$ cat config.mk
export PLATFORM = ihp-sg13g2
export DESIGN_NAME = cpu_run_ctrl
export DESIGN_NICKNAME = d
export VERILOG_FILES = /design/src/rtl/cpu_dbg_pkg.sv /design/src/rtl/trace_fifo.sv /design/src/rtl/cpu_run_ctrl.sv
export SDC_FILE = /design/constraint.sdc
export NUM_CORES = 1
export LEC_CHECK = 0
export BUFFER_PORTS_ARGS = -buffer_cell sg13g2_buf_1
export CORE_MARGIN = 20
export CORE_UTILIZATION = 33
export CTS_CLUSTER_SIZE = 6
export DETAILED_ROUTE_END_ITERATION = 8
export SYNTH_ARGS = -nofsm -noshare
export SYNTH_HDL_FRONTEND = slang
export SYNTH_SLANG_ARGS = --single-unit
$ cat constraint.sdc
create_clock -name clk -period 3.63 [get_ports clk]
set_input_delay 0.5445 -clock clk [delete_from_list [all_inputs] [get_ports clk]]
set_output_delay 0.5445 -clock clk [all_outputs]
set_load 0.05 [all_outputs]
$ cat src/rtl/cpu_dbg_pkg.sv
// Shared encodings for the CPU run-control / trace slice.
package cpu_dbg_pkg;

  localparam logic [1:0] ST_RST_HOLD = 2'd0;
  localparam logic [1:0] ST_IDLE     = 2'd1;
  localparam logic [1:0] ST_RUN      = 2'd2;
  localparam logic [1:0] ST_HALT     = 2'd3;

  localparam logic [1:0] HC_NONE   = 2'd0;
  localparam logic [1:0] HC_BUDGET = 2'd1;
  localparam logic [1:0] HC_BP     = 2'd2;
  localparam logic [1:0] HC_STEP   = 2'd3;

  localparam logic [1:0] MODE_FREE = 2'd0;
  localparam logic [1:0] MODE_STEP = 2'd1;
  localparam logic [1:0] MODE_BP   = 2'd2;

  // The reserved mode code behaves as free-run.
  function automatic logic [1:0] norm_mode(input logic [1:0] m);
    return (m == 2'd3) ? MODE_FREE : m;
  endfunction

endpackage

$ cat src/rtl/trace_fifo.sv
// Overwrite-on-full FWFT FIFO holding the most recent executed PCs.
module trace_fifo #(
  parameter int PC_W  = 32,
  parameter int DEPTH = 16
) (
  input  logic            clk,
  input  logic            rst,
  input  logic            push,
  input  logic [PC_W-1:0] push_data,
  input  logic            pop,
  output logic [PC_W-1:0] rd_data,
  output logic            valid,
  output logic            ovf
);
  localparam int AW = $clog2(DEPTH);

  logic [PC_W-1:0] mem [DEPTH];
  logic [AW-1:0]   wr_ptr, rd_ptr;
  logic [AW:0]     count;
  logic            full, do_pop;

  assign full    = (count == (AW+1)'(DEPTH));
  assign valid   = (count != '0);
  assign do_pop  = pop && valid;
  assign rd_data = valid ? mem[rd_ptr] : '0;

  always_ff @(posedge clk)
    if (push) mem[wr_ptr] <= push_data;

  always_ff @(posedge clk) begin
    if (rst) begin
      wr_ptr <= '0;
      rd_ptr <= '0;
      count  <= '0;
      ovf    <= 1'b0;
    end else begin
      if (push) wr_ptr <= wr_ptr + 1'b1;
      // A push into a full buffer discards the oldest entry, so the read side moves too.
      if (do_pop || (push && full)) rd_ptr <= rd_ptr + 1'b1;
      if (push && full && !do_pop) ovf <= 1'b1;
      if (push && !do_pop && !full) count <= count + 1'b1;
      else if (do_pop && !push)     count <= count - 1'b1;
    end
  end

endmodule

$ cat src/rtl/cpu_run_ctrl.sv
// CPU reset sequencing, run/step/breakpoint control with cycle budget, and PC trace.
module cpu_run_ctrl
  import cpu_dbg_pkg::*;
#(
  parameter int PC_W        = 32,
  parameter int CYC_W       = 16,
  parameter int RST_CYCLES  = 4,
  parameter int TRACE_DEPTH = 16,
  parameter int NUM_BP      = 2
) (
  input  logic                   clk,
  input  logic                   rst,
  input  logic [1:0]             mode,
  input  logic                   start,
  input  logic                   step,
  input  logic [CYC_W-1:0]       run_max,
  input  logic [NUM_BP*PC_W-1:0] bp_addr,
  input  logic [NUM_BP-1:0]      bp_en,
  input  logic [PC_W-1:0]        cpu_pc,
  output logic                   cpu_rst,
  output logic                   cpu_en,
  output logic [1:0]             state,
  output logic [1:0]             halt_cause,
  output logic [CYC_W-1:0]       cycle_cnt,
  input  logic                   trace_rd,
  output logic [PC_W-1:0]        trace_data,
  output logic                   trace_valid,
  output logic                   trace_ovf
);
  localparam int RCW = (RST_CYCLES > 1) ? $clog2(RST_CYCLES) : 1;

  logic [RCW-1:0]    rst_cnt;
  logic [1:0]        mode_q;
  logic              resume_q;
  logic [NUM_BP-1:0] bp_match;
  logic              bp_hit, budget_hit, go_idle, go_halt;
  logic [CYC_W-1:0]  cnt_inc;

  for (genvar i = 0; i < NUM_BP; i++) begin : g_bp
    assign bp_match[i] = bp_en[i] && (bp_addr[i*PC_W +: PC_W] == cpu_pc);
  end

  // The resume flag lets the instruction parked on a breakpoint execute once.
  assign bp_hit     = (state == ST_RUN) && (mode_q == MODE_BP) && (|bp_match) && !resume_q;
  assign cpu_en     = (state == ST_RUN) && !bp_hit;
  assign cpu_rst    = (state == ST_RST_HOLD);
  assign cnt_inc    = (&cycle_cnt) ? cycle_cnt : cycle_cnt + 1'b1;
  assign budget_hit = (run_max != '0) && (cnt_inc == run_max);
  assign go_idle    = (norm_mode(mode) == MODE_STEP) ? (start || step) : start;
  assign go_halt    = start || (step && (mode_q == MODE_STEP));

  always_ff @(posedge clk) begin
    if (rst) begin
      state      <= ST_RST_HOLD;
      rst_cnt    <= '0;
      halt_cause <= HC_NONE;
      cycle_cnt  <= '0;
      mode_q     <= MODE_FREE;
      resume_q   <= 1'b0;
    end else begin
      case (state)
        ST_RST_HOLD: begin
          if (rst_cnt == RCW'(RST_CYCLES-1)) state <= ST_IDLE;
          else                               rst_cnt <= rst_cnt + 1'b1;
        end
        ST_IDLE: begin
          if (go_idle) begin
            state      <= ST_RUN;
            cycle_cnt  <= '0;
            halt_cause <= HC_NONE;
            mode_q     <= norm_mode(mode);
            resume_q   <= 1'b0;
          end
        end
        ST_RUN: begin
          resume_q <= 1'b0;
          if (bp_hit) begin
            state      <= ST_HALT;
            halt_cause <= HC_BP;
          end else begin
            cycle_cnt <= cnt_inc;
            if (budget_hit) begin
              state      <= ST_HALT;
              halt_cause <= HC_BUDGET;
            end else if (mode_q == MODE_STEP) begin
              state      <= ST_HALT;
              halt_cause <= HC_STEP;
            end
          end
        end
        default: begin
          if (go_halt) begin
            state      <= ST_RUN;
            halt_cause <= HC_NONE;
            // An exhausted budget starts afresh; other halts keep counting.
            if (halt_cause == HC_BUDGET) cycle_cnt <= '0;
            mode_q     <= norm_mode(mode);
            resume_q   <= 1'b1;
          end
        end
      endcase
    end
  end

  trace_fifo #(.PC_W(PC_W), .DEPTH(TRACE_DEPTH)) u_trace (
    .clk       (clk),
    .rst       (rst),
    .push      (cpu_en),
    .push_data (cpu_pc),
    .pop       (trace_rd),
    .rd_data   (trace_data),
    .valid     (trace_valid),
    .ovf       (trace_ovf)
  );

endmodule

### After elaboration in Yosys (flattened, before gate mapping)

Memories as Yosys holds them, arrays and structs flattened. A register that Yosys moved wholly into a read port is not among the register bits.
Index checks and enable logic that the tools add are counted.

* add/subtract/negate cells: 6
* eq/ne operators: 16
* mux-type cells: 33
* bitwise operators: 3
* reductions and logical operators: 39

Operator list (count)
* two-way mux 16 bit: 5
* equality test 32 bit: 2
* one-hot mux 16 bit (3 select lines): 1
* two-way mux 32 bit: 1
* two-way mux 2 bit: 13
* adder 16 x 1 -> 16 bit, second input constant: 1
* equality test 16 bit: 1
* AND reduction 16 bit: 1
* nonzero test 16 bit: 1
* logical AND 1 bit: 14
* one-hot mux 2 bit (3 select lines): 2
* two-way mux 5 bit: 2
* adder 4 x 1 -> 4 bit, second input constant: 2
* equality test 2 x 1 -> 1 bit, second input constant: 4
* equality test 2 bit, second input constant: 4
* two-way mux 4 bit: 2
* AND reduction 4 bit: 2
* AND reduction 3 bit: 2
* nonzero test 3 bit: 2
* adder 5 x 1 -> 5 bit, second input constant: 1
* equality test 5 bit, second input constant: 1
* zero test 1 bit: 5
* two-way mux 1 bit: 5
* AND reduction 5 bit: 1
* 15 further kinds: 22

* bits in registers: 39
* RAM bits: 512
* input port bits: 121
* output and inout port bits: 56
* memories: 1

Memory list
* u_trace.mem: depth 16, width 32, read ports 1, clocked after memory_dff 1, wr ports 1, line trace_fifo.sv:17 `logic [PC_W-1:0] mem [DEPTH];`

### Logic depth before layout (Yosys ltp)

Gate-level depths: netlist (run 1).

* depth in word-level cells: 11
* depth in mapped cells: 13

### By module

From an unflattened synthesis (run 1), not the netlist that was laid out.

* cells, all modules: 2011
* area total of the unflattened synthesis: 50336.5 µm²

By module, submodules not included
* trace_fifo: times used 1, cells an instance 1623, area an instance 45236.6 µm², sequential area each 25964.1 µm²
* cpu_run_ctrl: times used 1, cells an instance 388, area an instance 5099.9 µm², sequential area each 1224.7 µm²

### Worst setup path after synthesis (run 1)

Ideal clock, no wire load.

* path type: input to output
* start point: in cpu_pc[0]
* end point: out cpu_en
* arrival: 1.606 ns
* required time: 3.086 ns
* setup slack: 1.479 ns
* stages on the path: 10
* path buffers: 4
* cell sequence: buf_4 xor2_1 nor4_1 nand3_1 or4_1 nand3_1 buf_4 inv_4 buf_4 buf_4

* cells in the longest elaborated chain, start to end: 7
* elaborated cells on any way between the ends: 9
* those cells by class: eq/ne: 2; reduce/logical: 7

RTL lines
* from (decl): line cpu_run_ctrl.sv:19 `input logic [PC_W-1:0] cpu_pc,`
* equality test 32 bit: line cpu_run_ctrl.sv:40 `assign bp_match[i] = bp_en[i] && (bp_addr[i*PC_W +: PC_W] == cpu_pc);`
* logical AND 1 bit: line cpu_run_ctrl.sv:40
* OR reduction 2 bit (*): line cpu_run_ctrl.sv:44 `assign bp_hit = (state == ST_RUN) && (mode_q == MODE_BP) && (|bp_match) && !resume_q;`
* logical AND 1 bit (*) (2 in series): line cpu_run_ctrl.sv:44
* zero test 1 bit (*): line cpu_run_ctrl.sv:45 `assign cpu_en = (state == ST_RUN) && !bp_hit;`
* logical AND 1 bit (*): line cpu_run_ctrl.sv:45
* to (decl): line cpu_run_ctrl.sv:21 `output logic cpu_en,`

Every way passes the cells marked *; elsewhere a longest branch is shown, timed or not.

### Worst setup path in the final report (run 1)

* start point: in cpu_pc[1]
* end point: out cpu_en

The elaborated chain is that of the path after synthesis.

==> summary.md, run 1 <==
| Metric | Value |
|---|---|
| Final #Nets | 2,908 |
| Failing checks | max-fanout violations |
| Number of global-route vias before repair | 18,287 |
| Crit end category | output port |
| Core footprint | about 0.15 mm^2 |
| Avg Inst Size Synth | 26.05 um^2 |
| Post-CTS setup buffer count | 0 |
| Drt first pass iters | 4 |
| Rows | 102 |
| Data required time of the worst path | between 3 and 4 ns |
| Mapped Cells | about 1,900 |
| Yosys reg bits | 555 |
| Setup violators final | 0 |
| # port buffers | 176 |
| Slowest cell delay on critical path | 0.74 ns |
| Clk_skew | 0.01070 ns |
| Min Tclk post-route | 3.467 ns |
| Sink Count | approximately 560 |
| Starting density of the core | 0.3345 |
| Fin area | 0.05984 mm^2 |
| Logic pwr share | 0.142 |
| Final WS setup | 0.1635 ns |
| Root Buffer | buf_16 |
| DR vias/cell | approximately 6 |
| Placed inst area | around 0.055 mm^2 |
| Synthesis-to-finish area growth | 19.03% |
| Final design utilization | 0.3982 |
| Slew headroom | 0.5170 |
| Die extent in y | 430.3 um |
| Dpl hpwl | 81,490 um |
| Critical Path Fanout Max | 8 |
| Leak Pwr | 6.054 uW |
| RSZ-0062 raised after global routing | false |
| Slowest CP cell | nor4_1 |
| Initial antenna violation count | 1 |
| Boundary Pins | 177 |
| Worst Path Class, Setup | in2out |
| Yosys Warn Count | 1 |
| Die Area | 0.1852 mm^2 |
| Startpoint types | input port |
| Die width | 430.3 um |
| Final WL | 106,000 um |
| Net Sw Frac | 0.2043 |
| Arrival @ worst endpoint | 2.92 ns |
| Largest net degree at the start of global routing | 17 |
| Worst-path clk slew | about 0.020 ns |
| Worst-Skew Late Latency | 0.35 ns |
| P_sw | 3693 uW |
| Inserted Clock Buffers | 110 |
| Worst-path cell chain | buf_1 -> xor2_1 -> nor4_1 -> nand3_1 -> or4_1 -> nand3_1 -> buf_1 -> inv_4 -> buf_8 |
| Reg power frac | 0.493 |
| Total track usage | 0.07326 |
| Clock tree from TritonCTS | built |
| Worst slack, placed | -0.2160 ns |
| PD cells | around 300 mW/mm^2 |
| Global-route wire length before repair | 150,400 um |
| DR DRC count | 0 |
| Slew Limit Fails | 0 |
| Max rail drop VDD | around 5 mV |
| Fraction of layout cells with a size suffix above 1 | 0.05880 |
| Period utilisation layout | 0.9550 |
| Tap Count | 0 |
| Hold/Removal Path Class | reg2reg |
| Final antenna-violating net count | 0 |
| Overall power | 18,070 uW |
| Routed via count | 16,736 |
| Reg2reg setup slack | 0.87 ns |
| Drt initial violations | approximately 800 |
| H-tree Lvls | 4 |
| Max-fanout violation count | 1 |
| Worst-Margin Slew | 1.211 ns |
| Max Freq | slightly below 300 MHz |
| WL/cell | between 30 and 40 um |
| Final setup TNS | 0 ns |
| Mapped Area | 0.05027 mm^2 |
| Final Hold Vio Count | 0 |
| Total gr overflow | 0 |
| Clk pwr share | 0.365 |
| P_int | 14,370 uW |
| Number of library cell types mapped by synthesis | 36 |
| Clock Path Buffers | 3 |
| Sequential-to-total area share from yosys stat | 0.5409 |
| Routability Congestion | 0.4879 |
| Outcome | complete, but fails checks |
| Max Cap Viol | 0 |
==> critical path, delay by kind of cell <==
kind / cells / cell delay, ns
xor+xnor: 1 / 0.14
buf+inv: 4 / 0.59
simple gates: 4 / 1.64
==> per-layer routing <==
layer | up-vias | track usage | part of all wire | wire, um
Metal3 | 200 | 0.1307 | 0.49 | 51810
Metal5 | - | 0 | 0.0012 | 131
Metal4 | 13 | 0.0007880 | 0.016 | 1715
Metal2 | 7742 | 0.1644 | 0.49 | 52340
Metal1 | 8781 | - | - | -
==> cell usage after synthesis <==
cell type,count,share of area
nand2_1,31,0.0045
dfrbpq_1,555,0.54
nor3_2,2,0.00065
nor2b_2,1,0.00025
and3_1,5,0.0013
inv_4,1,0.00022
inv_1,23,0.0025
xor2_1,64,0.018
nand3b_1,3,0.00076
xnor2_1,22,0.0064
a21o_1,3,0.00076
nand3_1,25,0.0045
and2_1,35,0.0063
or3_1,9,0.0023
buf_16,1,0.00090
buf_1,97,0.014
nor2b_1,12,0.0022
a22oi_1,4,0.00086
a221oi_1,6,0.0017
nand2b_1,13,0.0023
nand4_1,18,0.0039
a21oi_1,43,0.0078
nor4_2,2,0.00087
buf_2,30,0.0054
nor3_1,19,0.0034
buf_4,61,0.018
o21ai_1,29,0.0052
and4_1,1,0.00029
tiehi,1,0.00014
mux4_1,153,0.12
nor4_1,28,0.0061
mux2_1,530,0.19
or2_1,2,0.00036
nor2_1,48,0.0069
or4_1,10,0.0029
buf_8,43,0.020
==> flip-flops by register name, indices dropped and copies added, names as in the netlist, named ones only <==
| register | cells |
|---|---|
| resume_q | 1 |
| u_trace.count | 5 |
| u_trace.mem | 512 |
| u_trace.ovf | 1 |
| rst_cnt | 2 |
| state | 2 |
| mode_q | 2 |
| u_trace.wr_ptr | 4 |
| halt_cause | 2 |
| u_trace.rd_ptr | 4 |
| cycle_cnt | 16 |
==> cells in the final DEF, fill, tap and decap left out, types with 3 or more instances in the layout <==
cell type	count
dfrbpq_1	555
and3_1	5
buf_4	7
mux4_1	153
buf_2	28
nand4_1	18
buf_1	380
mux2_1	530
nand3_1	25
a21oi_1	43
buf_16	113
or4_1	10
nor3_1	19
nand2_1	31
and2_1	35
nor4_1	27
tiehi	555
nor2_1	48
nor2b_1	12
a221oi_1	6
nand3b_1	3
buf_8	9
xnor2_1	22
a21o_1	3
a22oi_1	4
xor2_1	64
nor4_2	3
inv_1	23
or3_1	9
nand2b_1	13
o21ai_1	29
==> area by class of cell <==
cell class	count	area [um^2]
clock buffers	114	5149
tie cells	555	4028
diodes	1	5.443
inverters	24	136.1
fillers	8741	90440
multi-input cells	1118	20030
repair buffers	423	3302
flip-flops and latches	555	27190
==> worst paths after layout <==
kind                                             from                            to  cells after the start
worst max-delay path                        cpu_pc[1]                        cpu_en                      9
worst min-delay path            resume_q$_SDFFE_PP0P_         resume_q$_SDFFE_PP0P_                      2
worst max register to register  state[1]$_SDFFE_PP0P_  u_trace.mem[10][7]$_DFFE_PP_                      7
worst min register to register  resume_q$_SDFFE_PP0P_         resume_q$_SDFFE_PP0P_                      2
==> per-stage QoR <==
step | hold slack, ns | instances
6_report | 0.2983 | 2790
3_3_place_gp | 0.2835 | 2675
2_1_floorplan | 0.2701 | 2484
5_1_grt | 0.2797 | 2789
4_1_cts | 0.2716 | 2789
3_5_place_dp | 0.2976 | 2675
==> cell families after synthesis <==
logic type / after synthesis / share of synthesized area
AND/OR/NAND/NOR: 264 / 0.04974
other: 1 / 0.0001444
XOR/XNOR: 86 / 0.02483
flip-flops: 555 / 0.5409
multiplexers: 683 / 0.3073
buffers and inverters: 256 / 0.06082
AO/OA/AOI/OAI: 85 / 0.01635
==> repair_timing <==
item / in CTS / in global routing
hold buffers: 0 / 0
setup endpoints to repair: 0 / 8
resized for setup: 0 / 1
==> power by group through the flow <==
stage | Clock (uW) | Combinational (uW) | Sequential, uW
after CTS | 6620 | 2600 | 8920
after detailed placement | 0 | 2590 | 8980
after global routing | 6860 | 2780 | 8940
after global placement | 0 | 2590 | 8980
after floorplan | 0 | 1910 | 8920
final | 6600 | 2560 | 8920
Power figures use the tool's default switching activity.
==> run 2: changes to the inputs <==
--- a/config.mk
+++ b/config.mk
@@ -6,7 +6,6 @@
 export NUM_CORES = 1
 export LEC_CHECK = 0
 export BUFFER_PORTS_ARGS = -buffer_cell sg13g2_buf_1
-export CORE_MARGIN = 20
 export CORE_UTILIZATION = 33
 export CTS_CLUSTER_SIZE = 6
 export DETAILED_ROUTE_END_ITERATION = 8
==> constraint.sdc (replaced) <==
create_clock -name clk -period 4.35 [get_ports clk]
set_input_delay 0.6525 -clock clk [delete_from_list [all_inputs] [get_ports clk]]
set_output_delay 0.6525 -clock clk [all_outputs]
set_load 0.05 [all_outputs]
==> summary.md, run 2 (synthesis results as in run 1) <==
| Metric | Value |
|---|---|
| Outcome | complete, but fails checks |
| Failing checks | max-fanout violations |
| Worst-Margin Slew | 0.8003 ns (-0.4107 ns) |
| Inserted Clock Buffers | 110 (unchanged) |
| Data required time of the worst path | 3.70 ns (+0.61 ns) |
| Drt initial violations | 669 (-17%) |
| Boundary Pins | 177 (unchanged) |
| # diodes | 0 (-1) |
| Fill cells | 8,807 (+0.76%) |
| Crit end category | output port |
| Worst-path clk slew | 0.02 ns (about the same) |
| Final WL | 105,000 um (-0.94%) |
| Slew Limit Fails | 0 (unchanged) |
| Footprint of the multi-input gates | 0.02002 mm^2 (about the same) |
| Slowest CP cell | nor4_1 |
| Final Hold Vio Count | 0 (unchanged) |
| Die width | 425.3 um (-1.2%) |
| Startpoint types | input port |
| Reg2reg setup slack | 1.78 ns (+0.91 ns) |
| Post-CTS setup buffer count | 0 (unchanged) |
| Fraction of layout cells with a size suffix above 1 | 0.05117 (-0.007631) |
| Drt first pass iters | 4 (unchanged) |
| Max Cap Viol | 0 (unchanged) |
| H-tree Lvls | 4 (unchanged) |
| # port buffers | 176 (unchanged) |
| Number of global-route vias before repair | 18,361 (+0.40%) |
| Sink Count | 555 (unchanged) |
| Hold/Removal Path Class | reg2reg |
| PD cells | 252.8 mW/mm^2 (-16%) |
| Slew headroom | 0.6808 (+0.1638) |
| Total track usage | 0.07448 (+0.001214) |
| Final antenna-violating net count | 0 (unchanged) |
| Post-CTS Hold Fix Bufs | 0 (unchanged) |
| DR vias/cell | 6.010 (+0.20%) |
| Largest register FFs | 512 (unchanged) |
| Worst-Skew Late Latency | 0.35 ns (about the same) |
| Min Tclk post-route | 3.604 ns |
| RSZ-0062 raised after global routing | false |
| Period utilisation layout | 0.8285 |
| Arrival @ worst endpoint | 2.95 ns (+0.03 ns) |
| Final WS setup | 0.7461 ns (+0.5827 ns) |
| Critical Path Fanout Max | 8 (unchanged) |
| Worst-path cell chain | buf_1 -> xor2_1 -> nor4_1 -> nand3_1 -> or4_1 -> nand3_1 -> inv_4 -> buf_1 |
| Global-route wire length before repair | 151,300 um (+0.54%) |
| Die Area | 0.1809 mm^2 (-2.3%) |
| Routability Congestion | 0.5150 (+5.6%) |
| Dpl hpwl | 80,620 um (-1.1%) |
| Largest register by flop count | u_trace.mem |
| Max Freq | 277.5 MHz |
| Max rail drop VDD | 2.142 mV (-57%) |
| Starting density of the core | 0.3345 (unchanged) |
| Worst slack, placed | 0.4343 ns (+0.6503 ns) |
| Leak Pwr | 6.054 uW (about the same) |
| Biggest regs | u_trace.mem: 512 flops, cycle_cnt: 16 flops, u_trace.count: 5 flops |
| Root Buffer | buf_16 |
| Core footprint | 0.1503 mm^2 (unchanged) |
| Die extent in y | 425.3 um (-1.2%) |
| Commonest cells after routing, fill and taps aside | 555 x dfrbpq_1, 555 x tiehi, 530 x mux2_1 |
| Routed via count | 16,679 (-0.34%) |
| Final setup TNS | 0 ns (unchanged) |
| WL/cell | 37.84 um (-0.41%) |
| Tap Count | 0 (unchanged) |
| Post-CTS Resized | 0 (unchanged) |
| Max-fanout violation count | 1 (unchanged) |
| Setup violators final | 0 (unchanged) |
| Rows | 102 (unchanged) |
| Synthesis-to-finish area growth | 18.45% |
| Total gr overflow | 0 (unchanged) |
| Final #Nets | 2,894 (-0.48%) |
| DR DRC count | 0 (unchanged) |
| Clk_skew | 0.005823 ns (-0.004876 ns) |
| Clock tree from TritonCTS | built |
| Area occupied by registers | 0.02719 mm^2 (unchanged) |
| Largest net degree at the start of global routing | 17 (unchanged) |
| Clock Path Buffers | 3 (unchanged) |
| Worst Path Class, Setup | in2out |
| Slowest cell delay on critical path | 0.64 ns (-0.10 ns) |
| Initial antenna violation count | 2 (+1) |
-- run 2: cell types whose count changed in the layout (fill, tap and decap cells not counted), moves of 6 or more --
cell   change
buf_4      -6
buf_8      -7
buf_1      +7
buf_2      -8
-- run 2: report_power, final --
group / internal (uW) / total [uW] / switching [uW]
clock: 3780 / 5480 / 1690
sequential: 7320 / 7440 / 119
combinational: 887 / 2140 / 1250
-- run 2: layer usage --
layer   wire length, um  share of wire  vias to the layer above  GRT usage
Metal1                -              -                     8745          -
Metal2            51870           0.49                     7778     0.1648
Metal3            52110           0.50                      150     0.1342
Metal4              810         0.0077                        6  0.0005036
Metal5              213         0.0020                        -  0.0004655
-- run 2: stage by stage --
stage	power (uW)	hold WS, ns	cells	cell area, um^2	utilization
after floorplan	9039	0.2701	2484	54290	-
after global placement	9650	0.2864	2661	54400	0.3620
after detailed placement	9652	0.2830	2661	54400	0.3620
after CTS	15120	0.2895	2775	59550	0.3963
after global routing	15480	0.3113	2775	59550	0.3963
final	15060	0.2933	2775	59550	0.3963
-- run 2: cell type report --
| type | instances | area share |
|---|---|---|
| clock buffers | 114 | 0.08647 |
| inverters | 24 | 0.002285 |
| multi-input cells | 1118 | 0.3361 |
| flip-flops and latches | 555 | 0.4566 |
| tie cells | 555 | 0.06764 |
| repair buffers | 409 | 0.05085 |
-- run 2: worst paths after layout --
check / depth (start not counted) / start / endpoint
worst max register to register: 8 / state[1]$_SDFFE_PP0P_ / u_trace.mem[5][27]$_DFFE_PP_
worst min register to register: 2 / resume_q$_SDFFE_PP0P_ / resume_q$_SDFFE_PP0P_
worst max-delay path: 8 / cpu_pc[1] / cpu_en
worst min-delay path: 2 / resume_q$_SDFFE_PP0P_ / resume_q$_SDFFE_PP0P_
-- run 2: critical path, delay by kind of cell --
kind | cells | cell delay (ns)
xor gates and xnor gates | 1 | 0.46
and+or+nand+nor | 4 | 1.22
buffers and inverters | 3 | 0.60
